## config.mk

```make
export PLATFORM = ihp-sg13g2
export DESIGN_NAME = gf_mul_exp_seq_flat
export DESIGN_NICKNAME = d
export VERILOG_FILES = /design/src/rtl/gf_mul_exp_seq_if.sv /design/src/rtl/gf_mul_exp_seq.sv /design/src/flat_wrapper.sv
export SDC_FILE = /design/constraint.sdc
export NUM_CORES = 1
export LEC_CHECK = 0
export ABC_AREA = 1
export BUFFER_PORTS_ARGS = -buffer_cell sg13g2_buf_2
export CORE_ASPECT_RATIO = 0.6
export CORE_MARGIN = 20
export CORE_UTILIZATION = 45
export CTS_BUF_LIST = sg13g2_buf_8 sg13g2_buf_16
export DETAILED_ROUTE_END_ITERATION = 10
export HOLD_SLACK_MARGIN = 0.02
export PLACE_DENSITY = 0.64
export SYNTH_ARGS = -nofsm -noshare
export SYNTH_HDL_FRONTEND = slang
export SYNTH_SLANG_ARGS = --single-unit
```

## constraint.sdc

```tcl
create_clock -name clk -period 1.51 [get_ports clk]
set_input_delay 0.2265 -clock clk [delete_from_list [all_inputs] [get_ports clk]]
set_output_delay 0.2265 -clock clk [all_outputs]
set_load 0.01 [all_outputs]
```

## src/rtl/gf_mul_exp_seq_if.sv

```systemverilog
// gf_mul_exp_seq_if: request/response bundle for the sequential GF(2^m) unit
interface gf_mul_exp_seq_if #(
    parameter int DATA_WIDTH = 32
);
    logic                  start;
    logic [1:0]            op;
    logic [DATA_WIDTH:0]   polyn_red_in;
    logic [DATA_WIDTH-1:0] a;
    logic [DATA_WIDTH-1:0] b;
    logic                  busy;
    logic                  done;
    logic [DATA_WIDTH-1:0] out;

    modport master (
        output start, op, polyn_red_in, a, b,
        input  busy, done, out
    );

    modport slave (
        input  start, op, polyn_red_in, a, b,
        output busy, done, out
    );
endinterface

```

## src/rtl/gf_mul_exp_seq.sv

```systemverilog
// gf_mul_exp_seq: bit-serial GF(2^m) add/mult/exp unit; GF_INV_EN enables op=11 Fermat inverse
module gf_mul_exp_seq #(
    parameter int DATA_WIDTH = 32
) (
    input logic            clk,
    input logic            rst_n,
    gf_mul_exp_seq_if.slave bus
);
    localparam int M  = DATA_WIDTH;
    localparam int CW = $clog2(M);

    typedef enum logic [1:0] {IDLE, SQR, MUL, DONE} state_t;

    state_t         state;
    logic           is_exp;
    logic [M-1:0]   a_r, b_r, poly_r, acc, prod, out_r;
    logic [CW-1:0]  cnt, ebit;
    logic           busy_r, done_r;
    logic [M-1:0]   mcand, mbits, shifted, prod_next;

    assign bus.busy = busy_r;
    assign bus.done = done_r;
    assign bus.out  = out_r;

    // One interleaved shift-reduce-accumulate step of the current pass
    always_comb begin
        mcand     = (state == SQR) ? acc : a_r;
        mbits     = (state == MUL && !is_exp) ? b_r : acc;
        shifted   = {prod[M-2:0], 1'b0} ^ (prod[M-1] ? poly_r : '0);
        prod_next = shifted ^ (mbits[cnt] ? mcand : '0);
    end

    // Control FSM with registered handshake outputs and datapath registers
    always_ff @(posedge clk or negedge rst_n) begin
        if (!rst_n) begin
            state  <= IDLE;
            is_exp <= 1'b0;
            a_r    <= '0;
            b_r    <= '0;
            poly_r <= '0;
            acc    <= '0;
            prod   <= '0;
            out_r  <= '0;
            cnt    <= '0;
            ebit   <= '0;
            busy_r <= 1'b0;
            done_r <= 1'b0;
        end else begin
            case (state)
                IDLE: begin
                    done_r <= 1'b0;
                    if (bus.start) begin
                        a_r    <= bus.a;
                        b_r    <= bus.b;
                        poly_r <= bus.polyn_red_in[M-1:0];
                        acc    <= M'(1);
                        prod   <= '0;
                        cnt    <= CW'(M-1);
                        ebit   <= CW'(M-1);
                        case (bus.op)
                            2'b00: begin
                                out_r  <= bus.a ^ bus.b;
                                done_r <= 1'b1;
                                state  <= DONE;
                            end
                            2'b01: begin
                                is_exp <= 1'b0;
                                busy_r <= 1'b1;
                                state  <= MUL;
                            end
                            2'b10: begin
                                is_exp <= 1'b1;
                                busy_r <= 1'b1;
                                state  <= SQR;
                            end
                            default: begin
`ifdef GF_INV_EN
                                // a^(2^m-2): exponent with every bit but bit 0 set
                                is_exp <= 1'b1;
                                b_r    <= {{(M-1){1'b1}}, 1'b0};
                                busy_r <= 1'b1;
                                state  <= SQR;
`else
                                out_r  <= '0;
                                done_r <= 1'b1;
                                state  <= DONE;
`endif
                            end
                        endcase
                    end
                end
                SQR, MUL: begin
                    prod <= prod_next;
                    cnt  <= cnt - 1'b1;
                    if (cnt == '0) begin
                        // Pass complete: commit product and choose the next pass back-to-back
                        prod <= '0;
                        cnt  <= CW'(M-1);
                        acc  <= prod_next;
                        if (state == SQR && b_r[ebit]) begin
                            state <= MUL;
                        end else if (!is_exp || ebit == '0) begin
                            out_r  <= prod_next;
                            done_r <= 1'b1;
                            busy_r <= 1'b0;
                            state  <= DONE;
                        end else begin
                            ebit  <= ebit - 1'b1;
                            state <= SQR;
                        end
                    end
                end
                default: begin
                    done_r <= 1'b0;
                    state  <= IDLE;
                end
            endcase
        end
    end
endmodule

```

## src/flat_wrapper.sv

```systemverilog
// flat-port wrapper written by rule: the top's interface ports become plain ports
module gf_mul_exp_seq_flat 
#(
    parameter int DATA_WIDTH = 32
)
  (clk, rst_n, bus_start, bus_op, bus_polyn_red_in, bus_a, bus_b, bus_busy, bus_done, bus_out);
  gf_mul_exp_seq_if #(.DATA_WIDTH(DATA_WIDTH)) bus_i ();
  input logic clk;
  input logic rst_n;
  input wire logic [$bits(bus_i.start)-1:0] bus_start;
  input wire logic [$bits(bus_i.op)-1:0] bus_op;
  input wire logic [$bits(bus_i.polyn_red_in)-1:0] bus_polyn_red_in;
  input wire logic [$bits(bus_i.a)-1:0] bus_a;
  input wire logic [$bits(bus_i.b)-1:0] bus_b;
  output wire logic [$bits(bus_i.busy)-1:0] bus_busy;
  output wire logic [$bits(bus_i.done)-1:0] bus_done;
  output wire logic [$bits(bus_i.out)-1:0] bus_out;
  assign bus_i.start = bus_start;
  assign bus_i.op = bus_op;
  assign bus_i.polyn_red_in = bus_polyn_red_in;
  assign bus_i.a = bus_a;
  assign bus_i.b = bus_b;
  assign bus_busy = bus_i.busy;
  assign bus_done = bus_i.done;
  assign bus_out = bus_i.out;
  gf_mul_exp_seq #(.DATA_WIDTH(DATA_WIDTH)) u_core (.clk(clk), .rst_n(rst_n), .bus(bus_i));
endmodule
```

==> run_results.csv, run 1 <==
group,metric,value,unit
sta,fin_crit_sh,118,%
sta,setup_viol,102,
cts,cts-hold-fix-buffers,0,
run_status,violations,"setup timing",
grt,grt_pass1_vias,11163,
sta,drv_slew,0,
worst_setup_path,critPathTopFamily,"simple AND/OR/NAND/NOR gates",
route,drc,0,
cts,cts_tree,"done",
route,ant_nets,0,
sta,hold_viol_final,0,
die,die_height,209,um
die,die_area,0.0674,sq mm
logic_synthesis,synthesis.nets,1483,
route,drt-pass1-iter-count,5,
placement,port_buffers,134,
sta,max_freq,562,MHz
grt,grt_max_degree,9,
route,viasPerCell,5.94,
sta,fin_skew,0.00449,ns
sta,fanout_violations,0,
logic_synthesis,synth_cell_types,28,
grt,grt_overflow,0,
cts,clk_latency,0.25,ns
logic_synthesis,synth_cells,1381,
cts,htreeDepth,2,
logic_synthesis,synth_compound_area_share,10.7,%
power_and_ir_drop,ir_drop,41900,uV
power_and_ir_drop,leakagePower,1410,nW
worst_setup_path,slowest_stage,"dfrbpq_2",
die,die_x,322,um
worst_setup_path,critical_path.max_stage_delay,0.20,ns
logic_synthesis,yosys.area_share.simple,21.3,%
grt,grt_antenna_before_repair,0,
logic_synthesis,yosysSeqAreaShare,47.2,%
die,placementRows,44,
worst_setup_path,endpoint_kind,"flip-flop",
die,pin_count,136,
hold_path,hp-class,"primary input to flip-flop",
logic_synthesis,synth_warnings,1,
worst_setup_path,crit_required,1.63,ns
logic_synthesis,synth_ff_type,"dfrbpq_1",
route,routed.top_layer,"Metal5",
die,taps,0,
logic_synthesis,synthMuxAreaShare,7.34,%
die,coreArea,0.0469,sq mm
route,metal2_length,25.9,mm
worst_setup_path,worstPathCellList,"inv_4, nor2_2, nand2_2, buf_8, buf_8, buf_8, nand2_1, nand3_1, nand3_1, nand3_1, nand3_1, buf_8, buf_8, buf_16, nand3_1, nand2_2, nand3_1, a21oi_1",
sta,layout_min_cycle_time,1.78,ns
layout,antenna_cells,0,
route,metal3WireLength,25.2,mm
worst_setup_path,cpMostUsedCell,"nand3_1",
sta,fin_tns_setup,-19.62,ns
placement,dp_cells,1767,
cts,cts.clk_slew.worst_paths,0.03,ns
flow_run,drv_cap,0,
grt,grt_pass1_wl,79.2,mm
layout,area_growth,28.3,%
layout,stdcell_count,1840,
logic_synthesis,syn_area,0.0215,sq mm
placement,gp_congestion,0.569,
worst_setup_path,worst-endpoint-arrival,1.90,ns
worst_setup_path,worstSetupPathType,"flip-flop to flip-flop",
run_status,status,"finished with violations",
worst_setup_path,crit_path_max_fanout,8,
cts,root_buffer,"buf_16",
sta,relSlewSlack,90.4,%
cts,clock_path_buffers,3,
cts,clkSinkCount,207,
logic_synthesis,synth_comb_area_leader,"simple AND/OR/NAND/NOR gates",
placement,place.detailed.hpwl,42.5,mm
cts,cts_buffers,31,
layout,fin_nets,1941,
logic_synthesis,synthXorXnorAreaFrac,4.45,%
die,start_util,45.9,%
layout,final_layout_size_suffix_gt1_share,22.3,%
route,routed-via-count,10924,
route,drt-wirelength-per-cell,28.9,um
worst_setup_path,critPathLaunchType,"flip-flop",
logic_synthesis,ys_ff_latch,207,
power_and_ir_drop,power.density,1150,mW/mm^2
route,drt_iter0_markers,604,
grt,gr-usage-all-layers,9.97,%
logic_synthesis,syn_area_per_cell,15.6,sq um
sta,rsz0062_at_grt,"yes",
sta,worstMarginPinSlew,0.240,ns
worst_setup_path,path_buf_inv,7,
route,wl_metal4,2.00,mm
route,wl,53.1,mm
sta,finalWorstSetupSlack,-0.269,ns
-- worst min-delay path, stage by stage --
cell and delay (ns):
buf_2 0.07, nand2_1 0.04, o21ai_1 0.04
-- metrics by stage --
| stage | power [mW] | setup slack [ns] | utilization [%] | hold WS, ns | area, sq um |
|---|---|---|---|---|---|
| after floorplan | 19.9 | 0.0641 | - | 0.271 | 21500 |
| after global placement | 24.7 | -0.269 | 53.2 | 0.271 | 24900 |
| after detailed placement | 25.1 | -0.309 | 53.2 | 0.275 | 24900 |
| after CTS | 30.9 | -0.244 | 57.7 | 0.128 | 27000 |
| after global routing | 33.4 | -0.415 | 58.9 | 0.130 | 27600 |
| final | 31.8 | -0.269 | 58.9 | 0.159 | 27600 |
-- flip-flops by register name (all words and copies together) (netlist names) --
signal,flops
u_core.a_r,32
u_core.acc,32
u_core.b_r,32
u_core.bus.out,32
u_core.poly_r,32
u_core.prod,32
u_core.cnt,5
u_core.ebit,5
u_core.state,2
u_core.bus.busy,1
u_core.bus.done,1
u_core.is_exp,1
-- final timing paths --
| path | cells past startpoint | from | endpoint | slack [ns] |
|---|---|---|---|---|
| max | 18 | u_core.state[1] | u_core.bus.out[0] | -0.27 |
| min | 3 | bus_b[30] | u_core.b_r[30] | 0.16 |
| max reg2reg | 18 | u_core.state[1] | u_core.bus.out[0] | -0.27 |
| min reg2reg | 2 | u_core.bus.out[9] | u_core.bus.out[9] | 0.28 |
| max in group asynchronous | 4 | rst_n | u_core.poly_r[15] | 0.74 |
| min in group asynchronous | 1 | rst_n | u_core.b_r[25] | 0.28 |
-- cells in the final DEF, fill, tap and decap left out, types with 2 or more instances in the layout --
cell / instances
nand2_1: 241
buf_1: 235
dfrbpq_1: 200
buf_2: 185
inv_1: 119
nand3_1: 112
o21ai_1: 109
a21oi_1: 108
mux2_1: 87
nor2_1: 75
buf_8: 60
xnor2_1: 45
buf_16: 45
nand2_2: 37
nand4_1: 33
nor2b_1: 26
a21oi_2: 21
xor2_1: 21
buf_4: 18
nor2_2: 15
inv_2: 11
nand2b_1: 7
dfrbpq_2: 7
a22oi_1: 6
inv_4: 5
nor2b_2: 4
nor3_1: 3
nor3_2: 2
and2_1: 2
-- Yosys cell counts (all sizes together), types with 5 or more instances --
library cell,count,share of area [%]
nand3,112,4.7
nand2b,7,0.30
xnor2,45,3.0
buf,85,5.5
inv,134,3.5
a22oi,6,0.30
dfrbpq,207,47
nand2,278,9.7
nor2b,30,1.3
nor3,5,0.28
mux2,87,7.3
nand4,33,1.7
xor2,21,1.4
nor2,90,3.2
o21ai,109,4.6
a21oi,129,5.8
-- cell type report --
| type | instances | area [sq um] |
|---|---|---|
| Multi-Input combinational cell | 955 | 9560 |
| Timing Repair Buffer | 510 | 5600 |
| Sequential cell | 207 | 10200 |
| Clock buffer | 33 | 1500 |
| Fill cell | 2500 | 19300 |
| Inverter | 134 | 777 |
| Clock inverter | 1 | 5.44 |
-- kinds of logic after synthesis --
| group | after synthesis |
|---|---|
| buf+inv | 219 |
| compound gates | 244 |
| xor+xnor | 66 |
| simple gates | 558 |
| flops | 207 |
| mux | 87 |
-- power breakdown --
group	total [mW]	internal [mW]	switching, mW
Sequential	12.0	11.0	1.06
Clock	4.89	3.18	1.71
Combinational	14.8	7.17	7.67
-- what timing repair did --
item	CTS	global route
setup buffers	23	21
endpoints found under the hold margin	0	0
resized for setup	63	68
setup endpoints to repair	103	109
cloned	0	0
pin swaps	63	78
-- routing by layer --
layer	GRT usage [%]	vias up
Metal2	22.8	4967
Metal3	17.5	325
Metal1	-	5627
Metal4	0	5
Metal5	0	-
(Power assumes the default switching activity.)
==> run 2, diff against run 1 <==
Settings changed: REMOVE_ABC_BUFFERS set to 1.
==> run 2 against run 1 <==
  * Clock-buffer cell count unchanged
  * Highest routed layer unchanged
  * Largest cell class unchanged
  * Sequential share of layout area increased by 0.11 points
  * Combinational power about the same
  * The flow still finishes with violations (setup timing)
  * Clock skew increased by 0.0025 ns
  * Worst hold slack got worse by 0.00052 ns
  * Global-route usage increased by 0.17 points
==> run_results.csv, run 2 (same netlist as run 1, synthesis figures left out) <==
group,metric,value,unit
run_status,status,"finished with violations",
run_status,violations,"setup timing",
die,taps,0,
sta,fin_crit_sh,119,%
route,drt-pass1-iter-count,6,
worst_setup_path,crit_required,1.64,ns
placement,place.detailed.hpwl,42.5,mm
sta,rsz0062_at_grt,"yes",
grt,gr-usage-all-layers,10.1,%
worst_setup_path,critPathLaunchType,"flip-flop",
grt,grt_pass1_vias,11316,
worst_setup_path,worst-endpoint-arrival,1.92,ns
cts,clock_path_buffers,3,
grt,grt_max_degree,9,
worst_setup_path,worstPathCellList,"inv_4, nor2_2, nand2_2, buf_8, nand2_2, nand2_2, nand2_2, nand3_1, nand3_1, nand3_1, buf_2, buf_8, buf_8, nand4_1, nand3_1, buf_1, a21oi_2",
cts,cts-hold-fix-buffers,0,
layout,final_cell_mix,"nand2_1 (238), buf_1 (227), dfrbpq_1 (203)",
sta,setup_viol,103,
power_and_ir_drop,p_sw_share,32.7,%
power_and_ir_drop,p_sw,10.4,mW
layout,final_layout_size_suffix_gt1_share,22.1,%
cts,clkSinkCount,207,
die,coreArea,0.0469,sq mm
placement,gp_congestion,0.526,
sta,hold_viol_final,0,
sta,worstMarginPinSlew,0.291,ns
route,viasPerCell,5.87,
route,drc,0,
die,start_util,45.9,%
cts,cts_tree,"done",
route,drt_iter0_markers,547,
power_and_ir_drop,cellInternalPower,21.4,mW
die,die_height,209,um
hold_path,hp-class,"primary input to flip-flop",
route,wl,53.5,mm
cts,clk_latency,0.25,ns
placement,port_buffers,134,
layout,layout_commonest_cell,"nand2_1",
power_and_ir_drop,p_comb_share,47.4,%
cts,htreeDepth,2,
power_and_ir_drop,p_clk_share,15.3,%
route,routed.top_layer,"Metal5",
sta,layout_min_cycle_time,1.79,ns
power_and_ir_drop,leakagePower,1420,nW
cts,root_buffer,"buf_16",
grt,grt_pass1_wl,80.2,mm
route,routed-via-count,10787,
sta,fin_skew,0.00696,ns
route,drt-wirelength-per-cell,29.1,um
layout,area_growth,27.9,%
power_and_ir_drop,ir_drop,23000,uV
power_and_ir_drop,seqPwrFrac,37.3,%
sta,fanout_violations,0,
route,wl_metal4,1.37,mm
route,metal2_length,25.2,mm
flow_run,drv_cap,0,
die,pin_count,136,
die,die_area,0.0674,sq mm
layout,fin_nets,1939,
worst_setup_path,slowest_stage,"dfrbpq_2",
route,ant_nets,0,
route,metal3WireLength,26.8,mm
die,placementRows,44,
worst_setup_path,critical_path.max_stage_delay,0.19,ns
sta,drv_slew,0,
sta,fin_tns_setup,-19.76,ns
sta,relSlewSlack,88.4,%
grt,grt_antenna_before_repair,0,
grt,grt_overflow,0,
sta,max_freq,558,MHz
placement,post-place-ws,-0.319,ns
cts,cts.clk_slew.worst_paths,0.03,ns
worst_setup_path,worstSetupPathType,"flip-flop to flip-flop",
cts,cts_buffers,31,
worst_setup_path,endpoint_kind,"flip-flop",
layout,antenna_cells,0,
die,die_x,322,um
worst_setup_path,crit_path_max_fanout,8,
layout,fin_util,58.7,%
sta,finalWorstSetupSlack,-0.281,ns
power_and_ir_drop,power.density,1160,mW/mm^2
==> run 2: cell types whose count changed in the layout (fill, tap and decap cells not counted), sizes merged <==
| cell | change |
|---|---|
| buf | -2 |
==> run 2: cell type report <==
| type | instances | area, sq um |
|---|---|---|
| Clock inverter | 1 | 5.44 |
| Sequential cell | 207 | 10100 |
| Inverter | 134 | 777 |
| Fill cell | 2492 | 19400 |
| Multi-Input combinational cell | 955 | 9530 |
| Clock buffer | 33 | 1500 |
| Timing Repair Buffer | 508 | 5540 |
==> run 2: worst max-delay path: cells and delay by family (launching register included) <==
family	cells	cell delay [ns]
simple gates	10	0.85
buf+inv	6	0.54
flops	1	0.19
compound gates	1	0.06
==> run 2: layer usage <==
layer,track usage [%],vias to the layer above
Metal1,-,5632
Metal2,21.8,4881
Metal3,18.9,270
Metal4,0.0502,4
Metal5,0,-
==> run 2: path summary, 6_finish.rpt <==
path | startpoint | end | slack (ns) | depth (start not counted)
setup / recovery | u_core.state[1] | u_core.acc[15] | -0.28 | 17
hold / removal | bus_polyn_red_in[29] | u_core.poly_r[29] | 0.16 | 2
setup reg to reg | u_core.state[1] | u_core.acc[15] | -0.28 | 17
hold reg to reg | u_core.bus.out[12] | u_core.bus.out[12] | 0.28 | 2
max in group asynchronous | rst_n | u_core.acc[17] | 0.72 | 3
min in group asynchronous | rst_n | u_core.bus.done | 0.26 | 1
==> run 2: stage by stage <==
| stage | total power, mW | hold slack [ns] | cells | cell area (sq um) |
|---|---|---|---|---|
| detailed placement | 25.1 | 0.275 | 1775 | 25000 |
| global placement | 24.8 | 0.272 | 1775 | 25000 |
| floorplan | 18.7 | 0.271 | 1296 | 20300 |
| finish | 31.8 | 0.159 | 1838 | 27500 |
| global route | 33.4 | 0.133 | 1838 | 27500 |
| CTS | 30.8 | 0.129 | 1827 | 27000 |
==> run 2: what timing repair did <==
item,4_1_cts,5_1_grt
endpoints found under the hold margin,0,0
setup endpoints to repair,104,108
pin swaps,77,56
gates resized for setup,58,51
setup buffers,19,12
==> run 2: power by group through the flow <==
| stage | sequential, mW | clock, mW | combinational, mW |
|---|---|---|---|
| CTS | 11.9 | 4.88 | 14.1 |
| finish | 11.8 | 4.87 | 15.0 |
| global route | 12.0 | 5.08 | 16.3 |
| floorplan | 11.8 | 0 | 6.96 |
| detailed placement | 11.9 | 0 | 13.3 |
| global placement | 11.9 | 0 | 12.9 |
==> run 3, diff against run 2 <==
Settings changed: PLACE_DENSITY 0.64 to 0.66, REMOVE_ABC_BUFFERS 1 to not set, SKIP_LAST_GASP set to 1.
==> run 3 against run 2 <==
  * The run still ends with setup timing unresolved
  * Register-to-register slack got worse by 0.12 ns
  * Global-route usage is essentially flat
  * Sequential cell count unchanged
==> run_results.csv, run 3 (same netlist as run 1, synthesis figures left out) <==
group,metric,value,unit
run_status,status,"finished with violations",
run_status,violations,"setup timing",
worst_setup_path,cpMostUsedCell,"nand3_1",
route,drt_iter0_markers,588,
cts,clk_latency,0.26,ns
die,coreArea,0.0469,sq mm
layout,final_layout_size_suffix_gt1_share,21.8,%
cts,htreeDepth,2,
grt,grt_max_degree,9,
worst_setup_path,worstSetupPathType,"flip-flop to flip-flop",
layout,layout_commonest_cell,"nand2_1",
placement,gp_congestion,0.564,
worst_setup_path,worst-endpoint-arrival,2.03,ns
grt,grt_pass1_wl,80.5,mm
die,placementRows,44,
power_and_ir_drop,power.total,32.7,mW
sta,fin_crit_sh,127,%
cts,cts.clk_slew.worst_paths,0.03,ns
worst_setup_path,crit_path_max_fanout,6,
grt,grt_antenna_before_repair,0,
cts,cts_tree,"done",
grt,gr-usage-all-layers,10.2,%
placement,place.detailed.hpwl,43.3,mm
worst_setup_path,crit_start,"u_core.state[1]",
sta,rsz0062_at_grt,"yes",
worst_setup_path,rrSetupSlack,-0.40,ns
layout,fin_nets,1948,
route,drt-wirelength-per-cell,29.2,um
sta,fin_skew,0.00847,ns
worst_setup_path,worstPathCellList,"inv_4, nor3_2, buf_2, buf_8, nand2_2, nand3_1, nand2_2, nand2_2, nand3_1, nand3_1, buf_8, buf_16, buf_16, nand3_1, buf_2, xnor2_1, nand2_1, o21ai_1",
sta,max_freq,523,MHz
die,start_util,45.9,%
worst_setup_path,critical_path.max_stage_delay,0.19,ns
worst_setup_path,path_depth,18,
flow_run,drv_cap,0,
sta,setup_viol,105,
cts,clock_path_buffers,3,
worst_setup_path,reg2reg_to,"u_core.acc[5]",
layout,final_cell_mix,"nand2_1 (245), buf_1 (234), dfrbpq_1 (201)",
sta,holdWs,0.150,ns
sta,worstMarginPinSlew,0.263,ns
worst_setup_path,crit_end,"u_core.acc[5]",
grt,grt_pass1_vias,11308,
grt,grt_overflow,0,
sta,fin_tns_setup,-31.15,ns
sta,relSlewSlack,89.5,%
power_and_ir_drop,ir_drop,35500,uV
cts,root_buffer,"buf_16",
die,die_x,322,um
worst_setup_path,r2r_cells,18,
worst_setup_path,critPathTopFamily,"simple AND/OR/NAND/NOR gates",
layout,antenna_cells,0,
power_and_ir_drop,power.density,1180,mW/mm^2
sta,finalWorstSetupSlack,-0.401,ns
hold_path,hp-class,"primary input to flip-flop",
placement,port_buffers,134,
power_and_ir_drop,leakagePower,1410,nW
route,drc,0,
sta,hold_viol_final,0,
route,routed-via-count,11015,
route,wl,54.0,mm
worst_setup_path,reg2reg_from,"u_core.state[1]",
sta,layout_min_cycle_time,1.91,ns
layout,area_growth,29.3,%
die,taps,0,
worst_setup_path,endpoint_kind,"flip-flop",
layout,fin_util,59.3,%
cts,cts_buffers,31,
sta,drv_slew,0,
cts,clkSinkCount,207,
die,die_height,209,um
sta,fanout_violations,0,
worst_setup_path,crit_required,1.63,ns
route,drt-pass1-iter-count,5,
worst_setup_path,slowest_stage,"dfrbpq_2",
worst_setup_path,critPathLaunchType,"flip-flop",
die,die_area,0.0674,sq mm
route,ant_nets,0,
worst_setup_path,path_buf_inv,7,
route,viasPerCell,5.96,
die,pin_count,136,
## run 3: changes by cell type in the layout (fill, tap and decap cells not counted), moves of 4 or more
cell,before,now
nand2_1,238,245
a21oi_2,17,21
buf_8,52,63
a21oi_1,112,108
buf_2,200,187
buf_1,227,234
nand2_2,40,33
## run 3: power breakdown
| part | internal (mW) | switching, mW | total [mW] |
|---|---|---|---|
| clock | 3.18 | 1.70 | 4.89 |
| sequential | 11.0 | 1.01 | 12.0 |
| combinational | 7.85 | 7.96 | 15.8 |
## run 3: worst min path at each step
| stage | depth (start not counted) | slack (ns) | from | to |
|---|---|---|---|---|
| floorplan | 2 | 0.27 | u_core.acc[31] | u_core.acc[31] |
| global placement | 2 | 0.27 | u_core.bus.out[9] | u_core.bus.out[9] |
| detailed placement | 2 | 0.27 | u_core.bus.out[7] | u_core.bus.out[7] |
| CTS | 3 | 0.12 | bus_b[12] | u_core.b_r[12] |
| global route | 2 | 0.13 | bus_polyn_red_in[10] | u_core.poly_r[10] |
| finish | 3 | 0.15 | bus_b[12] | u_core.b_r[12] |
## run 3: tightest hold or removal path, cell delays in order
cell and delay, ns:
buf_2 0.07, nand2_1 0.04, o21ai_1 0.04
## run 3: repair_timing
action / in CTS / in global routing
resized for setup: 63 / 55
hold buffers: 0 / 0
pin swaps: 76 / 69
endpoints found under the setup margin: 102 / 117
cloned: 0 / 0
setup buffers: 20 / 26
hold endpoints to repair: 0 / 0
## run 3: cell type report
cell class / instances / area, sq um
Fill cell: 2463 / 19100
Sequential cell: 207 / 10200
Multi-Input combinational cell: 955 / 9520
Timing Repair Buffer: 517 / 5850
Clock buffer: 33 / 1500
Inverter: 134 / 771
Clock inverter: 1 / 5.44
## run 3: per-layer routing
layer	wire [um]	vias to the layer above	GRT usage, %	share of wire [%]
Metal5	22	-	0	0.041
Metal2	26400	5070	22.6	49
Metal1	-	5655	-	-
Metal3	26200	286	18.3	48
Metal4	1400	4	0.0628	2.6
## run 3: per-stage QoR
stage               instances  setup slack (ns)  cell area (sq um)
finish                   1847            -0.401              27800
global route             1847            -0.535              27800
CTS                      1826            -0.339              27300
detailed placement       1774            -0.443              25000
global placement         1771            -0.264              25000
floorplan                1381            0.0641              21500
